$ cat src/rtl/mac_vec.sv
// mac_vec: multi-lane dot-product MAC with per-frame accumulation.
//   Each accepted beat carries LANES operand pairs. Their products are summed and
//   accumulated over a frame of cfg_len beats. One result per frame is emitted on
//   a valid/ready output.
// Ports:
//   clk, rst_n            clock, synchronous active-low reset
//   cfg_signed, cfg_len   operand signedness and frame length, sampled on the SOF beat
//   in_valid/in_ready     input beat handshake; in_sof marks the first beat of a frame
//   in_a, in_b            packed lane operands, lane k = [k*WIDTH +: WIDTH]
//   out_valid/out_ready   result handshake; out_c holds the dot product
//   err                   one-cycle pulse when a frame is aborted by an early SOF
module mac_vec #(
  parameter int unsigned WIDTH     = 16,
  parameter int unsigned LANES     = 4,
  parameter int unsigned N_MAX     = 64,
  parameter int unsigned MUL_PIPE  = 2,
  parameter int unsigned LEN_W     = $clog2(N_MAX + 1),
  parameter int unsigned ACC_WIDTH = 2 * WIDTH + $clog2(LANES) + $clog2(N_MAX)
) (
  input  logic                   clk,
  input  logic                   rst_n,
  input  logic                   cfg_signed,
  input  logic [LEN_W-1:0]       cfg_len,
  input  logic                   in_valid,
  output logic                   in_ready,
  input  logic                   in_sof,
  input  logic [LANES*WIDTH-1:0] in_a,
  input  logic [LANES*WIDTH-1:0] in_b,
  output logic                   out_valid,
  input  logic                   out_ready,
  output logic [ACC_WIDTH-1:0]   out_c,
  output logic                   err
);

  // Products are kept one bit wider than 2*WIDTH so that signed and unsigned
  // results share one sign-extending datapath.
  localparam int unsigned PW = 2 * WIDTH + 1;
  localparam int unsigned FW = 2 * WIDTH + 2;

  typedef enum logic [1:0] {S_IDLE, S_ACC, S_DRAIN, S_OUT} state_e;

  state_e                 state_q;
  logic                   sgn_q;
  logic [LEN_W-1:0]       len_q;
  logic [LEN_W-1:0]       cnt_q;
  logic                   out_valid_q;
  logic [ACC_WIDTH-1:0]   out_c_q;
  logic                   err_q;

  logic [LEN_W-1:0]       len_cfg;
  logic [LEN_W-1:0]       cnt_inc;
  logic                   accept;
  logic                   beat_vld;
  logic                   beat_sgn;
  logic                   beat_last;

  logic signed [WIDTH:0]  a_ext;
  logic signed [WIDTH:0]  b_ext;
  logic signed [FW-1:0]   full;
  logic signed [PW-1:0]   prod_d [LANES];
  logic signed [PW-1:0]   prod_q [MUL_PIPE][LANES];
  logic [MUL_PIPE-1:0]    pv_q;
  logic [MUL_PIPE-1:0]    ps_q;
  logic [MUL_PIPE-1:0]    pl_q;

  logic signed [ACC_WIDTH-1:0] sum_d;
  logic signed [ACC_WIDTH-1:0] tree_q;
  logic                        tree_vld_q;
  logic                        tree_sof_q;
  logic                        tree_last_q;
  logic signed [ACC_WIDTH-1:0] acc_q;
  logic                        acc_last_q;

  // Frame length as seen on the SOF beat: 0 means 1, oversize clamps to N_MAX.
  always_comb begin
    if (cfg_len == '0) begin
      len_cfg = LEN_W'(1);
    end else if (cfg_len > LEN_W'(N_MAX)) begin
      len_cfg = LEN_W'(N_MAX);
    end else begin
      len_cfg = cfg_len;
    end
  end

  assign in_ready = rst_n && (state_q == S_IDLE || state_q == S_ACC);
  assign accept   = in_valid && in_ready;
  // Non-SOF beats arriving in IDLE are accepted but not entered into the pipe.
  assign beat_vld = accept && (in_sof || state_q == S_ACC);
  // The SOF beat uses the config presented with it, later beats the latched copy.
  assign beat_sgn  = in_sof ? cfg_signed : sgn_q;
  assign cnt_inc   = cnt_q + LEN_W'(1);
  assign beat_last = in_sof ? (len_cfg == LEN_W'(1)) : (cnt_inc == len_q);

  always_comb begin
    a_ext = '0;
    b_ext = '0;
    full  = '0;
    for (int unsigned k = 0; k < LANES; k++) begin
      a_ext     = {beat_sgn & in_a[k*WIDTH+WIDTH-1], in_a[k*WIDTH +: WIDTH]};
      b_ext     = {beat_sgn & in_b[k*WIDTH+WIDTH-1], in_b[k*WIDTH +: WIDTH]};
      full      = FW'(a_ext) * FW'(b_ext);
      prod_d[k] = full[PW-1:0];
    end
  end

  // Multiplier pipeline tags.
  always_ff @(posedge clk) begin
    if (!rst_n) begin
      pv_q <= '0;
      ps_q <= '0;
      pl_q <= '0;
    end else begin
      pv_q[0] <= beat_vld;
      ps_q[0] <= in_sof;
      pl_q[0] <= beat_last;
      for (int unsigned i = 1; i < MUL_PIPE; i++) begin
        pv_q[i] <= pv_q[i-1];
        ps_q[i] <= ps_q[i-1];
        pl_q[i] <= pl_q[i-1];
      end
    end
  end

  // Multiplier pipeline data.
  always_ff @(posedge clk) begin
    prod_q[0] <= prod_d;
    for (int unsigned i = 1; i < MUL_PIPE; i++) begin
      prod_q[i] <= prod_q[i-1];
    end
  end

  always_comb begin
    sum_d = '0;
    for (int unsigned k = 0; k < LANES; k++) begin
      sum_d = sum_d + ACC_WIDTH'(prod_q[MUL_PIPE-1][k]);
    end
  end

  // Adder-tree and accumulator stages.
  always_ff @(posedge clk) begin
    if (!rst_n) begin
      tree_vld_q  <= 1'b0;
      tree_sof_q  <= 1'b0;
      tree_last_q <= 1'b0;
      acc_last_q  <= 1'b0;
    end else begin
      tree_vld_q  <= pv_q[MUL_PIPE-1];
      tree_sof_q  <= ps_q[MUL_PIPE-1];
      tree_last_q <= pl_q[MUL_PIPE-1];
      acc_last_q  <= tree_vld_q && tree_last_q;
    end
  end

  // An SOF-tagged beat reloads the sum, which also discards an aborted frame.
  always_ff @(posedge clk) begin
    tree_q <= sum_d;
    if (tree_vld_q) begin
      acc_q <= tree_sof_q ? tree_q : acc_q + tree_q;
    end
  end

  // Frame control.
  always_ff @(posedge clk) begin
    if (!rst_n) begin
      state_q     <= S_IDLE;
      sgn_q       <= 1'b0;
      len_q       <= '0;
      cnt_q       <= '0;
      out_valid_q <= 1'b0;
      out_c_q     <= '0;
      err_q       <= 1'b0;
    end else begin
      err_q <= 1'b0;
      unique case (state_q)
        S_IDLE: begin
          if (accept && in_sof) begin
            sgn_q   <= cfg_signed;
            len_q   <= len_cfg;
            cnt_q   <= LEN_W'(1);
            state_q <= (len_cfg == LEN_W'(1)) ? S_DRAIN : S_ACC;
          end
        end
        S_ACC: begin
          if (accept) begin
            if (in_sof) begin
              err_q   <= 1'b1;
              sgn_q   <= cfg_signed;
              len_q   <= len_cfg;
              cnt_q   <= LEN_W'(1);
              state_q <= (len_cfg == LEN_W'(1)) ? S_DRAIN : S_ACC;
            end else begin
              cnt_q <= cnt_inc;
              if (cnt_inc == len_q) begin
                state_q <= S_DRAIN;
              end
            end
          end
        end
        S_DRAIN: begin
          if (acc_last_q) begin
            state_q     <= S_OUT;
            out_valid_q <= 1'b1;
            out_c_q     <= acc_q;
          end
        end
        S_OUT: begin
          if (out_ready) begin
            out_valid_q <= 1'b0;
            state_q     <= S_IDLE;
          end
        end
        default: state_q <= S_IDLE;
      endcase
    end
  end

  assign out_valid = out_valid_q;
  assign out_c     = out_c_q;
  assign err       = err_q;

endmodule

$ cat config.mk
export PLATFORM = asap7
export DESIGN_NAME = mac_vec
export DESIGN_NICKNAME = d
export VERILOG_FILES = /design/src/rtl/mac_vec.sv
export SDC_FILE = /design/constraint.sdc
export NUM_CORES = 2
export LEC_CHECK = 0
export ABC_CLOCK_PERIOD_IN_PS = 2090
export BUFFER_PORTS_ARGS = -buffer_cell BUFx4_ASAP7_75t_R
export CELL_PAD_IN_SITES_DETAIL_PLACEMENT = 0
export CELL_PAD_IN_SITES_GLOBAL_PLACEMENT = 1
export CORE_UTILIZATION = 51
export CORNER = WC
export DETAILED_ROUTE_END_ITERATION = 6
export HOLD_SLACK_MARGIN = 6.0
export MAX_ROUTING_LAYER = M5
export PLACE_DENSITY = 0.95
export SLEW_MARGIN = 10
export SYNTH_ARGS = -nofsm -noshare
export SYNTH_HDL_FRONTEND = slang
export SYNTH_SLANG_ARGS = --single-unit
$ cat constraint.sdc
# times in ps, capacitances in fF
create_clock -name clk -period 2090 [get_ports clk]
set_input_delay 104.5 -clock clk [delete_from_list [all_inputs] [get_ports clk]]
set_output_delay 104.5 -clock clk [all_outputs]
set_load 2 [all_outputs]
==> out/qor.yml <==
routing:
  dr_wl_m3_um: 8920
  drt-m2-wl_um: 5720
  drt-total-wl_um: 16800
  dr.pass1.iters: 7
  drc: 8
  vias: 55538
  drt_iter0_drc: 1334
  drt-wirelength-per-cell_um: 2.11
  postRouteAntennaNets: 0
  vias_per_cell: 7.00
  m4_length_um: 1810
final_layout:
  final_cell_mix: "INVx1 (2128), AND2x2 (1034), FAx1 (1019)"
  diodes: 0
  final_common_cell: "INVx1"
  finalNetCount: 8693
  final_layout_size_suffix_gt1_share_pct: 36.7
  area_growth_pct: 1.29
  fin_util_pct: 52.1
synthesis:
  syn_inst: 7722
  ys_ff_latch: 408
  synth_fp_nets: 8882
  synthFlopType: "DFFHQNx1"
  synth_cell_types: 41
  ys_warn_count: 1
  syn_area_sq_um: 869
  syn_avg_cell_area_sq_um: 0.113
  ys_seq_area_share_pct: 13.7
  async_reset_ff_share_pct: 0
outcome:
  status: "complete, but fails checks"
  violations: "design-rule violations"
cts:
  clkSinkCount: 408
  h-tree-depth: 1
  insertion_delay_ps: 134
  post-cts-setup-buffer-count: 0
  cts_tree: "built"
  root_buffer: "BUFx8"
  ctsResizeCount: 0
  hold_buffers: 0
  clkTransAtPathRegs_ps: 23
  cts_buffer_depth: 3
  cts_buffers: 22
die:
  die_w_um: 43.3
  initial_core_util_pct: 51.4
  dieArea_sq_um: 1870
  die_h_um: 43.3
  fp-row-count: 152
  ios: 184
  coreArea_sq_um: 1690
critical_path:
  critPathArrivalTime_ps: 1858
  cp_slowest_cell: "FAx1"
  crit_family: "adder cells"
  critical_path_class: "register to register"
  cp_num_buf_inv: 3
  crit_path_start_kind: "register"
  worstSetupEndpointType: "register"
  worstPathRequired_ps: 2202
  cpPeakStageDelay_ps: 147
  reg2reg_depth: 26
  cp_max_fo: 19
  worst-path-stages: 26
  path_common_cell: "FAx1"
sta:
  slew_headroom_pct: 21.5
  fin_skew_ps: 15.8
  fmax_ghz: 0.573
  setup-tns-final_ps: 0
  slew_viol_final: 0
  fin_crit_sh_pct: 83.5
  setup_viol: 0
  hold_viol: 0
  fin_crit_ps: 1746
  tightest_slew_ps: 251
  rsz0062_at_grt: "no"
  whs_ps: 24.5
  post-route-worst-setup-slack_ps: 344
grt:
  grt_pass1_vias: 55254
  grtUsageTotal_pct: 14.3
  grt_max_degree: 81
  grt_pass1_wl_um: 27300
  overflow: 0
placement:
  dp_hpwl_um: 13500
  gp_congestion: 0.687
  portBuffers: 183
  post-place-ws_ps: 262
min_path:
  hold_class: "input port to register"
  min_path_cells: 2
flow_run:
  max_cap_violations: 0
-- worst reg2reg max path, stage delays in order, from the launching register on --
cell and delay, ps:
DFFHQNx1 84, OR2x2 56, NAND2x1 52, BUFx2 86
AND2x2 72, NAND2x1 29, FAx1 108, FAx1 119
FAx1 117, FAx1 77, INVx1 34, FAx1 65
INVx1 29, FAx1 147, XNOR2x2 87, OR3x1 45
OA211x2 55, OA21x2 32, AO211x2 42, OA211x2 57
OA22x2 40, AO221x1 56, MAJx2 48, MAJx2 48
MAJx2 45, MAJx2 44, XOR2x2 50
-- flip-flops by register name, indices dropped and copies added (netlist names), 2 cells and up --
name and flops:
prod_q 264, acc_q 40, out_c 40, tree_q 35
cnt_q 7, len_q 7, pl_q 2, ps_q 2
pv_q 2, state_q 2
-- cell type report --
cell class              instances  area (sq um)
well taps                     381          11.1
inverters                    2132          93.3
clock inverters                 6         0.816
repair buffers                202          20.2
multi-input cells            4767           627
fillers                      8409           811
clock buffers                  33          9.29
flip-flops and latches        408           119
-- through the flow --
stage / instance area (sq um) / instances
floorplan: 869 / 7722
CTS: 880 / 7925
finish: 880 / 7929
global placement: 870 / 7884
detailed placement: 870 / 7886
global route: 880 / 7929
-- Yosys cell counts (33+ instances only) --
| library cell | count | area share (%) |
|---|---|---|
| AND3x1 | 165 | 1.7 |
| OA21x2 | 143 | 1.7 |
| FAx1 | 1019 | 24 |
| AO32x1 | 49 | 0.66 |
| AND2x2 | 1034 | 10 |
| AO22x1 | 43 | 0.65 |
| INVx1 | 2130 | 11 |
| NOR2x1 | 200 | 2.0 |
| BUFx2 | 414 | 3.5 |
| XOR2x2 | 329 | 6.1 |
| AO21x1 | 164 | 1.7 |
| XNOR2x2 | 479 | 8.8 |
| AND4x1 | 33 | 0.39 |
| MAJx2 | 265 | 4.0 |
| NAND2x1 | 341 | 3.4 |
| OR2x2 | 118 | 1.2 |
| OAI21x1 | 48 | 0.64 |
| DFFHQNx1 | 408 | 14 |
| AOI21x1 | 42 | 0.56 |
| OR3x1 | 73 | 0.73 |
| OA211x2 | 105 | 1.4 |
-- worst paths after layout --
check | startpoint | to | slack [ps]
max | sgn_q | prod_q[0][31] | 344
max reg2reg | sgn_q | prod_q[0][31] | 344
min reg2reg | prod_q[0][25] | prod_q[0][157] | 52
min | in_sof | err | 24
-- cells by family (layout without fill, tap and decap cells) --
family	count (synthesis)	after routing	synth area share, %
AOI/OAI and AO/OA	679	679	8.94
adders and majority gates	1284	1284	27.9
buffers and inverters	2547	2373	14.2
xor gates and xnor gates	809	809	14.9
DFF	408	408	13.7
and+or+nand+nor	1995	1995	20.3
-- routing by layer --
metal	track usage, %	up-vias	part of all wire, %
M1	-	19915	-
M2	25.5	32248	34
M3	24.4	3138	53
M4	1.96	237	11
M5	1.13	0	1.8
M6	-	0	0
M7	-	-	0
Power is not shown: default switching activity piles up to over one toggle a cycle in this logic, so the estimate is an artifact.
